`src/rtl/lfsr32_pkg.sv`:
```
// Shared definitions for the 32-bit Galois LFSR event counter and its decoder.
package lfsr32_pkg;

  localparam int unsigned LFSR_W = 32;

  localparam logic [LFSR_W-1:0] SEED0 = 32'h0000_0001;
  localparam logic [LFSR_W-1:0] SEED1 = 32'hA300_0000;

  // Taps 32,30,26,25 (1-based) as feedback mask for the right-shifting Galois form
  localparam logic [LFSR_W-1:0] TAP_MASK = 32'hA300_0000;

  function automatic logic [LFSR_W-1:0] lfsr_step(input logic [LFSR_W-1:0] s);
    return (s >> 1) ^ ({LFSR_W{s[0]}} & TAP_MASK);
  endfunction

endpackage

```
`src/rtl/lfsr32_decode.sv`:
```
// Decodes a final Galois LFSR state back into a binary event count by
// replaying the sequence from SEED0 until it matches or MAX_STEPS is hit.
module lfsr32_decode
  import lfsr32_pkg::*;
#(
  parameter logic [LFSR_W-1:0] MAX_STEPS = 32'd100_000_000
) (
  input  logic              clk,
  input  logic              rst,
  input  logic [LFSR_W-1:0] lfsr_state,
  input  logic              lfsr_ready,
  output logic [LFSR_W-1:0] count,
  output logic              valid,
  output logic              overflow,
  output logic              busy,
  output logic              missed
);

  typedef enum logic {
    IDLE   = 1'b0,
    SEARCH = 1'b1
  } state_t;

  state_t            r_state;
  state_t            w_state_nxt;
  logic [LFSR_W-1:0] r_target;
  logic [LFSR_W-1:0] r_ref;
  logic [LFSR_W-1:0] r_k;
  logic [LFSR_W-1:0] r_count;
  logic              r_overflow;
  logic              r_valid;
  logic              r_missed;

  logic [LFSR_W-1:0] w_target;
  logic [LFSR_W-1:0] w_ref;
  logic [LFSR_W-1:0] w_k;
  logic [LFSR_W-1:0] w_count;
  logic              w_overflow;
  logic              w_valid;
  logic              w_missed;

  always_ff @(posedge clk or posedge rst) begin
    if (rst) begin
      r_state    <= IDLE;
      r_target   <= '0;
      r_ref      <= SEED0;
      r_k        <= '0;
      r_count    <= '0;
      r_overflow <= 1'b0;
      r_valid    <= 1'b0;
      r_missed   <= 1'b0;
    end else begin
      r_state    <= w_state_nxt;
      r_target   <= w_target;
      r_ref      <= w_ref;
      r_k        <= w_k;
      r_count    <= w_count;
      r_overflow <= w_overflow;
      r_valid    <= w_valid;
      r_missed   <= w_missed;
    end
  end

  // Match is checked before the limit, so k stops at MAX_STEPS and never wraps
  always_comb begin
    w_state_nxt = r_state;
    w_target    = r_target;
    w_ref       = r_ref;
    w_k         = r_k;
    w_count     = r_count;
    w_overflow  = r_overflow;
    w_valid     = 1'b0;
    w_missed    = 1'b0;
    case (r_state)
      IDLE: begin
        if (lfsr_ready) begin
          w_target    = lfsr_state;
          w_ref       = SEED0;
          w_k         = '0;
          w_state_nxt = SEARCH;
        end
      end
      SEARCH: begin
        w_missed = lfsr_ready;
        if (r_ref == r_target) begin
          w_count     = r_k;
          w_overflow  = 1'b0;
          w_valid     = 1'b1;
          w_state_nxt = IDLE;
        end else if (r_k == MAX_STEPS) begin
          w_count     = MAX_STEPS;
          w_overflow  = 1'b1;
          w_valid     = 1'b1;
          w_state_nxt = IDLE;
        end else begin
          w_ref = lfsr_step(r_ref);
          w_k   = r_k + LFSR_W'(1);
        end
      end
      default: w_state_nxt = IDLE;
    endcase
  end

  assign count    = r_count;
  assign valid    = r_valid;
  assign overflow = r_overflow;
  assign busy     = (r_state == SEARCH);
  assign missed   = r_missed;

endmodule

```
`config.mk`:
```
export PLATFORM = ihp-sg13g2
export DESIGN_NAME = lfsr32_decode
export DESIGN_NICKNAME = d
export VERILOG_FILES = /design/src/rtl/lfsr32_pkg.sv /design/src/rtl/lfsr32_decode.sv
export SDC_FILE = /design/constraint.sdc
export NUM_CORES = 1
export LEC_CHECK = 0
export BUFFER_PORTS_ARGS = -buffer_cell sg13g2_buf_2
export CAP_MARGIN = 20
export CORE_MARGIN = 24
export CORE_UTILIZATION = 40
export CTS_CLUSTER_DIAMETER = 30
export DETAILED_ROUTE_END_ITERATION = 10
export GPL_TIMING_DRIVEN = 0
export PLACE_DENSITY = 0.61
export SETUP_SLACK_MARGIN = 0.3
export SLEW_MARGIN = 20
export SYNTH_ARGS = -nofsm -noshare
export SYNTH_HDL_FRONTEND = slang
export SYNTH_SLANG_ARGS = --single-unit
export TNS_END_PERCENT = 50
```
`constraint.sdc`:
```
create_clock -name clk -period 4.15 [get_ports clk]
set_input_delay 0.6225 -clock clk [delete_from_list [all_inputs] [get_ports clk]]
set_output_delay 0.6225 -clock clk [all_outputs]
set_load 0.05 [all_outputs]
```
==> results of run 1 <==
metrics by stage:
step	power, mW	utilization, %
after global placement	2.830	43.17
final	4.462	50.11
after floorplan	2.682	-
after detailed placement	2.856	44.71
after CTS	4.475	50.11
after global routing	4.627	50.11
synthesized netlist by cell type:
library cell	n
or2_1	1
or4_1	1
nand2b_1	4
buf_8	4
and4_1	8
xnor2_1	4
nor4_1	12
buf_2	11
nand2_2	1
a21oi_1	30
nor2b_1	13
o21ai_1	72
buf_4	7
nor4_2	2
and3_1	4
nor2_1	17
nand2_1	115
nor3_2	1
nor3_1	8
mux2_1	43
nor2_2	1
a21o_1	17
and2_1	8
nand3_1	30
xor2_1	31
dfrbpq_1	132
a221oi_1	1
nand4_1	11
buf_1	22
inv_1	27
critical path, stage by stage (launching register included):
cell,delay [ns]
dfrbpq_1,0.23
and4_1,0.24
nand4_1,0.23
nor3_1,0.21
a221oi_1,0.11
buf_1,0.09
buf_4,0.08
buf_1,0.17
buf_4,0.13
buf_1,0.19
buf_4,0.14
buf_1,0.15
o21ai_1,0.14
logic make-up after synthesis:
kind of cell	Yosys count
and+or+nand+nor	237
DFF	132
AOI/OAI and AO/OA	120
buffers and inverters	71
muxes	43
xor gates and xnor gates	35
metal layers:
| layer | vias up | routed length [um] | track usage, % |
|---|---|---|---|
| Metal1 | 2652 | - | - |
| Metal2 | 2369 | 13010 | 17.63 |
| Metal3 | 136 | 10470 | 10.71 |
| Metal4 | 9 | 1059 | 0.3126 |
| Metal5 | - | 93 | 0 |
state kept, by name, indices dropped and copies added (netlist names):
signal,flops
r_target,32
r_ref,32
count,32
missed,1
overflow,1
busy,1
valid,1
r_k,32
power groups by stage:
| stage | combinational (mW) | sequential (mW) | clock [mW] |
|---|---|---|---|
| floorplan | 0.410 | 2.27 | 0 |
| global placement | 0.507 | 2.32 | 0 |
| detailed placement | 0.544 | 2.31 | 0 |
| CTS | 0.548 | 2.30 | 1.62 |
| global route | 0.608 | 2.33 | 1.69 |
| finish | 0.548 | 2.30 | 1.61 |
final cells by class:
| cell class | instances | area [um2] |
|---|---|---|
| plain buffers | 44 | 455.4 |
| clock buffers | 49 | 1504 |
| clock inverters | 4 | 21.77 |
| fillers | 1554 | 14100 |
| inverters | 27 | 147.0 |
| multi-input cells | 435 | 4496 |
| flip-flops and latches | 132 | 6467 |
| repair buffers | 130 | 1071 |
worst max-delay path by stage:
stage,start,to,depth (start not counted)
after floorplan,rst,busy,1
after global placement,rst,count[2],2
after detailed placement,r_ref[5],r_ref[17],12
after CTS,r_ref[5],r_ref[1],12
after global routing,r_ref[5],r_ref[1],12
final,r_k[14],r_ref[1],12
==> reports/results.ini, run 1 <==
[pwr]
swShare_pct = 20.35
p_leak_nw = 985.4
power.density_mw_per_mm2 = 315.1
clkPwrFrac_pct = 36.2
p_comb_share_pct = 12.3
intPower_mw = 3.553
seq_power_share_pct = 51.5
p_sw_uw = 908.1
ir_drop_mv = 6.661

[final_layout]
final_area_mm2 = 0.01416
final_cell_mix = 132 x dfrbpq_1, 115 x nand2_1, 82 x buf_1
layoutNonFillerInstCount = 821
finalNetCount = 854
syn_to_final_growth_pct = 22.45
layout_commonest_cell = dfrbpq_1
diodes = 0
drive_gt1_share_pct = 17.78

[timing]
worstMarginPinSlew_ns = 0.3110
final_max_slew_viol_count = 0
final.setup.tns_ns = 0
period_needed_ns = 2.243
relSlewSlack_pct = 87.60
clock_skew_ns = 0.01294
setup_slack_ns = 1.907
setup_viol = 0
drv_fanout = 1
rsz0062_at_grt = no
fmax_ghz = 0.4458
finalHoldViolCount = 0
hold_ws_ns = 0.2893
post-route-period-util_pct = 54.05

[synthesis]
muxShareOfSynthArea_pct = 6.746
synth_cells = 638
synth_area_leader_cell = dfrbpq_1
ys_seq_area_share_pct = 55.91
yosys-top-cells-area = dfrbpq_1 56%, nand2_1 7.2%, mux2_1 6.7%
synth_top_cell_area_share_pct = 55.91
synth_comb_area_leader = simple AND/OR/NAND/NOR gates
yosys.area_share.simple_pct = 17.74
synthesis.area_mm2 = 0.01156
post_synth.cell_area_avg_um2 = 18.13
synth_cell_type_count = 30
synth_compound_area_share_pct = 9.994
synth_xor_area_share_pct = 4.393
synth_seq_cells = 132
synth.net_count = 673
yosysWarnings = 1

[floorplan]
die_x_um = 218.0
dieHeight_um = 218.0
io_pins = 71
num_tap_cells = 0
dieArea_mm2 = 0.04754
start_util_pct = 40.92
num_rows = 44
core_area_mm2 = 0.02826

[place]
placed_area_mm2 = 0.01264
io_buffers = 70
placed_cells = 768
gp_congestion = 0.4999
dpl.hpwl_mm = 18.86
preCtsSetupSlack_ns = 1.899

[setup_path]
reg2reg_slack_ns = 1.91
crit_type = reg2reg
reg2reg_from = r_k[14]
end_kind = flip-flop
path_max_fanout = 8
timing.rr.end = r_ref[1]
r2r_cells = 12
cp.arrival_ns = 2.48
required_ns = 4.38
worst_setup_path_start_kind = flip-flop

[global_route]
grt_max_degree = 17
grt_pass1_wl_mm = 37.38
grt_overflow = 0
grt_usage_pct = 6.972
grt_antenna_before_repair = 0
first_global_vias = 5288

[routing]
wl_per_cell_um = 30.00
routed_wl_mm = 24.63
avgViaCountPerCell = 6.292
drt_pre_antenna_iters = 4
drt_iter0_drc = 339
drc = 0
drtAntennaViolNets = 0
vias = 5166

[clock_network]
cts_buffers = 49
cts_htree_levels = 5
clkTransAtPathRegs_ns = 0.02
postCtsHoldBufs = 0
cts_resized = 0
cts_root_buf = buf_8
postCtsSetupBuffers = 0
cts_tree = done
clock_latency_ns = 0.38
clock-sinks = 132
clockBufferDepth = 3

[hold_path]
min_delay_worst_endpoint = count[27]
whs_path_depth = 2
min_path_type = reg2reg
hp-start = count[27]

[status]
status = complete, but fails checks
violations = max-fanout violations

[job]
drv_cap = 0

Power figures use the tool's default switching activity.
==> run 2: changes to the inputs <==
Settings changed: ABC_AREA set to 1, PLACE_DENSITY 0.61 to 0.62.
Clock period 4.15 ns to 2.3 ns, I/O delays scaled along.
==> reports/results.ini, run 2 <==
[timing]
final.setup.tns_ns = 0  ; unchanged
finalHoldViolCount = 0  ; unchanged
clock_skew_ns = 0.008100  ; -0.004836 ns
worstMarginPinSlew_ns = 0.2451  ; -0.06589 ns
rsz0062_at_grt = no
post-route-period-util_pct = 79.10  ; +25 points
final_max_slew_viol_count = 0  ; unchanged
relSlewSlack_pct = 90.23  ; +2.6 points
setup_viol = 0  ; unchanged
hold_ws_ns = 0.1663  ; -0.1230 ns
fmax_ghz = 0.5496  ; +23%
period_needed_ns = 1.819  ; -0.4235 ns
drv_fanout = 1  ; unchanged

[setup_path]
cp.arrival_ns = 2.05  ; -0.43 ns
path_cells = inv_1, nand4_1, nor2b_1, nand2_1, nor2_1, nor2_2, nand2_2, nand2_2, buf_4, buf_2, buf_4, buf_1, o21ai_1
required_ns = 2.53  ; -1.85 ns
crit_type = reg2reg
critPathBufInv = 5  ; -2
crit_family = simple AND/OR/NAND/NOR gates
end_kind = flip-flop
worst_setup_path_start_kind = flip-flop
cp_slowest_stage_delay_ns = 0.21  ; -0.03 ns
path_max_fanout = 8  ; unchanged
cp_slowest_cell = dfrbpq_1

[synthesis]
synth_cell_type_count = 28  ; -6.7%
yosys-top-cells-area = dfrbpq_1 60%, nand2_1 5.8%, mux2_1 5.4%
post_synth.cell_area_avg_um2 = 18.17  ; +0.25%
synth_top_cell_area_share_pct = 59.91  ; +4.0 points
synth_cells = 594  ; -6.9%
synth_area_leader_cell = dfrbpq_1
synthFlopType = dfrbpq_1
synth.net_count = 629  ; -6.5%
synth_seq_cells = 132  ; unchanged
synthTopCellsByCount = 132 x dfrbpq_1, 87 x nand2_1, 71 x inv_1
yosysWarnings = 1  ; unchanged
yosysMostFrequentCell = dfrbpq_1
synthesis.area_mm2 = 0.01079  ; -6.7%
ys_seq_area_share_pct = 59.91  ; +4.0 points

[status]
violations = max-fanout violations
status = complete, but fails checks

[pwr]
p_leak_nw = 884.4  ; -10%
ir_drop_mv = 7.527  ; +13%
power_mw = 6.024  ; +35%
power.density_mw_per_mm2 = 452.8  ; +44%

[final_layout]
drive_gt1_share_pct = 19.90  ; +2.1 points
diodes = 0  ; unchanged
finalNetCount = 797  ; -6.7%
syn_to_final_growth_pct = 23.25
multiInputGateArea_mm2 = 0.003689  ; -18%
regArea_mm2 = 0.006467  ; unchanged
final_area_mm2 = 0.01330  ; -6.1%
layout_commonest_cell = dfrbpq_1
layoutNonFillerInstCount = 764  ; -6.9%
n_fill_cell = 1468  ; -5.5%
final_cell_mix = 132 x dfrbpq_1, 87 x nand2_1, 75 x buf_2

[global_route]
grt_max_degree = 17  ; unchanged
first_global_vias = 4904  ; -7.3%
grt_usage_pct = 6.443  ; -0.53 points
grt_overflow = 0  ; unchanged
grt_pass1_wl_mm = 33.19  ; -11%
grt_antenna_before_repair = 0  ; unchanged

[floorplan]
core_area_mm2 = 0.02606  ; -7.8%
dieArea_mm2 = 0.04506  ; -5.2%
dieHeight_um = 212.3  ; -2.6%
start_util_pct = 41.42  ; +0.49 points
io_pins = 71  ; unchanged
num_tap_cells = 0  ; unchanged
die_x_um = 212.3  ; -2.6%
num_rows = 42  ; -4.5%

[place]
placed_cells = 710  ; -7.6%
placed_area_mm2 = 0.01176  ; -6.9%
dpl.hpwl_mm = 16.24  ; -14%
gp_congestion = 0.5181  ; +3.6%
io_buffers = 70  ; unchanged

[routing]
drt_pre_antenna_iters = 4  ; unchanged
drt_iter0_drc = 183  ; -46%
wl_per_cell_um = 27.53  ; -8.2%
routed_wl_mm = 21.03  ; -15%
drtAntennaViolNets = 0  ; unchanged
drc = 0  ; unchanged
vias = 4509  ; -13%
avgViaCountPerCell = 5.902  ; -6.2%

[clock_network]
cts_buffers = 49  ; unchanged
clkTransAtPathRegs_ns = 0.03  ; about the same
cts_htree_levels = 5  ; unchanged
cts_root_buf = buf_8
clock_latency_ns = 0.37  ; about the same
clock-sinks = 132  ; unchanged
clockBufferDepth = 3  ; unchanged
cts_tree = done
postCtsHoldBufs = 0  ; unchanged

[job]
drv_cap = 0  ; unchanged

[hold_path]
min_path_type = in2reg

-- run 2: changes by cell type after synthesis, sizes merged, moves of 12 or more --
cell   change
xor2      -28
nand2     -21
a21o      -17
xnor2     +29
a22oi     +12
nor2      +22
nor4      -14
inv       +46
buf       -22
-- run 2: worst register-to-register path: stages, from the launching register on --
cell	delay (ns)
dfrbpq_1	0.21
inv_1	0.09
nand4_1	0.17
nor2b_1	0.09
nand2_1	0.07
nor2_1	0.11
nor2_2	0.11
nand2_2	0.09
nand2_2	0.12
buf_4	0.12
buf_2	0.12
buf_4	0.10
buf_1	0.15
o21ai_1	0.13
-- run 2: where the power goes --
part,switching [mW],internal [mW]
registers,0.000177,3.06
logic,0.0395,0.0215
clock network,0.839,2.06
total,0.879,5.14
-- run 2: path summary, 6_finish.rpt --
kind                                 start            to  slack, ns  cells after the start
worst max-delay path                r_k[3]        r_k[6]       0.48                     13
min in group asynchronous              rst  r_target[26]       0.46                      4
max in group asynchronous              rst      r_ref[4]       1.25                      6
worst min-delay path            lfsr_ready        missed       0.17                      3
worst min register to register    overflow      overflow       0.29                      2
worst max register to register      r_k[3]        r_k[6]       0.48                     13
-- run 2: routing by layer --
metal | wire, um | up-vias | GRT usage [%] | part of all wire, %
Metal5 | 0 | - | 0 | 0
Metal4 | 412 | 0 | 0.09719 | 2.0
Metal3 | 9488 | 72 | 10.51 | 45
Metal2 | 11130 | 2046 | 15.72 | 53
Metal1 | - | 2391 | - | -
-- run 2: kinds of logic (layout without fill, tap and decap cells) --
kind of cell	count (synthesis)	in the layout	share of synthesized area, %
AOI/OAI and AO/OA	96	96	8.367
xor gates and xnor gates	36	36	4.841
buffers and inverters	95	265	5.917
DFF	132	132	59.91
muxes	32	32	5.379
and+or+nand+nor	203	203	15.58
-- run 2: final cells by class --
type	instances	area share, %
plain buffers	22	1.787
clock buffers	49	11.31
clock inverters	4	0.1637
inverters	73	3.028
multi-input cells	367	27.73
flip-flops and latches	132	48.61
repair buffers	117	7.379
-- run 2: stage by stage --
step	setup WS (ns)	utilization, %
finish	0.4806	51.04
global route	0.3085	51.04
CTS	0.3906	51.02
detailed placement	0.2855	45.14
global placement	0.08354	43.86
floorplan	0.5931	-
-- run 2: repair_timing --
| action | 4_1_cts | 5_1_grt |
|---|---|---|
| setup buffers | 1 | 0 |
| pin swaps | 1 | 0 |
| gates resized for setup | 0 | 3 |
| endpoints found under the setup margin | 5 | 23 |
==> run 3: changes to the inputs <==
Clock period 2.3 ns to 1.9 ns, I/O delays scaled along.
==> reports/results.ini, run 3 (synthesis gave the netlist of run 2 again) <==
[floorplan]
io_pins = 71  ; unchanged
num_tap_cells = 0  ; unchanged
die_x_um = 212.3  ; unchanged
dieArea_mm2 = 0.04506  ; unchanged
dieHeight_um = 212.3  ; unchanged
core_area_mm2 = 0.02606  ; unchanged
num_rows = 42  ; unchanged
start_util_pct = 41.42  ; unchanged

[place]
preCtsSetupSlack_ns = -0.08875  ; -0.3743 ns
dpl.hpwl_mm = 16.26  ; +0.11%
gp_congestion = 0.5169  ; -0.23%
io_buffers = 70  ; unchanged
placed_cells = 709  ; -0.14%

[timing]
period_needed_ns = 1.473  ; -0.3462 ns
post-route-period-util_pct = 77.54  ; -1.6 points
final_max_slew_viol_count = 0  ; unchanged
drv_fanout = 1  ; unchanged
rsz0062_at_grt = yes
final.setup.tns_ns = 0  ; unchanged
relSlewSlack_pct = 88.58  ; -1.6 points
setup_slack_ns = 0.4268  ; -0.05378 ns
setup_viol = 0  ; unchanged
finalHoldViolCount = 0  ; unchanged
clock_skew_ns = 0.01232  ; +0.004223 ns
worstMarginPinSlew_ns = 0.2864  ; +0.04131 ns
fmax_ghz = 0.6788  ; +24%

[routing]
drc = 0  ; unchanged
vias = 4616  ; +2.4%
wl_per_cell_um = 27.42  ; -0.40%
avgViaCountPerCell = 5.941  ; +0.66%
wl_metal4_um = 651  ; +58%
drt_pre_antenna_iters = 4  ; unchanged
drt_iter0_drc = 228  ; +25%
drtAntennaViolNets = 0  ; unchanged
wl_metal3_mm = 9.515  ; +0.28%
route.layer.metal2.wl_mm = 11.14  ; about the same
routed_wl_mm = 21.31  ; +1.3%

[clock_network]
cts_buffers = 49  ; unchanged
cts_tree = done
clock_latency_ns = 0.38  ; about the same
cts_root_buf = buf_8
clock-sinks = 132  ; unchanged
cts_htree_levels = 5  ; unchanged
postCtsHoldBufs = 0  ; unchanged
clockBufferDepth = 3  ; unchanged
clkTransAtPathRegs_ns = 0.02  ; about the same

[job]
drv_cap = 0  ; unchanged

[final_layout]
regArea_mm2 = 0.006470  ; about the same
layoutNonFillerInstCount = 777  ; +1.7%
final_cell_mix = 130 x dfrbpq_1, 82 x nand2_1, 79 x buf_2
finalNetCount = 810  ; +1.6%
layout_commonest_cell = dfrbpq_1
syn_to_final_growth_pct = 25.74
drive_gt1_share_pct = 23.68  ; +3.8 points
multiInputGateArea_mm2 = 0.003725  ; +0.98%
diodes = 0  ; unchanged
n_fill_cell = 1422  ; -3.1%

[setup_path]
cp.arrival_ns = 1.72  ; -0.33 ns
end_kind = flip-flop
crit_type = reg2reg
path_max_fanout = 5  ; -3
required_ns = 2.15  ; -0.38 ns
worst_setup_path_start_kind = flip-flop

[pwr]
p_leak_nw = 879.7  ; -0.53%
power.density_mw_per_mm2 = 537.9  ; +19%
power_mw = 7.301  ; +21%
ir_drop_mv = 3.921  ; -48%

[global_route]
grt_usage_pct = 6.488  ; +0.045 points
first_global_vias = 4884  ; -0.41%
grt_overflow = 0  ; unchanged
grt_pass1_wl_mm = 33.13  ; -0.17%
grt_antenna_before_repair = 0  ; unchanged
grt_max_degree = 17  ; unchanged

[hold_path]
min_path_type = in2reg

[status]
status = complete, but fails checks
violations = max-fanout violations

-- run 3: worst paths after layout --
| kind | slack [ns] | startpoint | end | depth (start not counted) |
|---|---|---|---|---|
| worst max-delay path | 0.43 | r_k[10] | r_k[30] | 9 |
| worst min-delay path | 0.1 | lfsr_ready | missed | 3 |
| worst max register to register | 0.43 | r_k[10] | r_k[30] | 9 |
| worst min register to register | 0.28 | count[3] | count[3] | 2 |
| max in group asynchronous | 1.05 | rst | r_target[3] | 5 |
| min in group asynchronous | 0.28 | rst | r_ref[9] | 3 |
-- run 3: power by group --
part | internal [mW] | switching (mW) | total, mW
logic | 0.0259 | 0.0479 | 0.0738
registers | 3.70 | 0.000157 | 3.70
clock network | 2.50 | 1.02 | 3.52
total | 6.23 | 1.07 | 7.30
-- run 3: final cells by class --
class | instances | share of cell area [%]
Multi-Input combinational cell | 367 | 27.45
Sequential cell | 132 | 47.67
Clock buffer | 49 | 11.08
Timing Repair Buffer | 130 | 8.783
Buffer | 22 | 1.751
Clock inverter | 4 | 0.1604
Inverter | 73 | 3.102
-- run 3: metal layers --
metal | GRT usage [%] | share of wire [%] | up-vias
Metal5 | 0 | 0 | -
Metal4 | 0.01944 | 3.1 | 0
Metal3 | 10.48 | 45 | 93
Metal2 | 16.03 | 52 | 2091
Metal1 | - | - | 2432
-- run 3: timing repair --
item                       4_1_cts  5_1_grt
setup buffers                    5       10
pin swaps                        4       14
setup endpoints to repair       76       90
gates resized for setup         14       33
-- run 3: metrics by stage --
stage               instance area [um2]  utilization [%]  hold WS, ns
floorplan                         10800                -       0.2717
global placement                  11430            43.87       0.2766
detailed placement                11760            45.13       0.2806
CTS                               13360            51.27      0.07788
global route                      13570            52.07      0.07381
finish                            13570            52.07      0.09989
-- run 3: worst max-delay path, cell delays in order (launching register included) --
cell	delay (ns)
dfrbpq_1	0.22
nand2_1	0.11
nor3_1	0.14
nor2b_1	0.19
nand2_2	0.12
nor3_2	0.18
buf_1	0.11
nand3_1	0.11
a21oi_1	0.09
and2_1	0.09
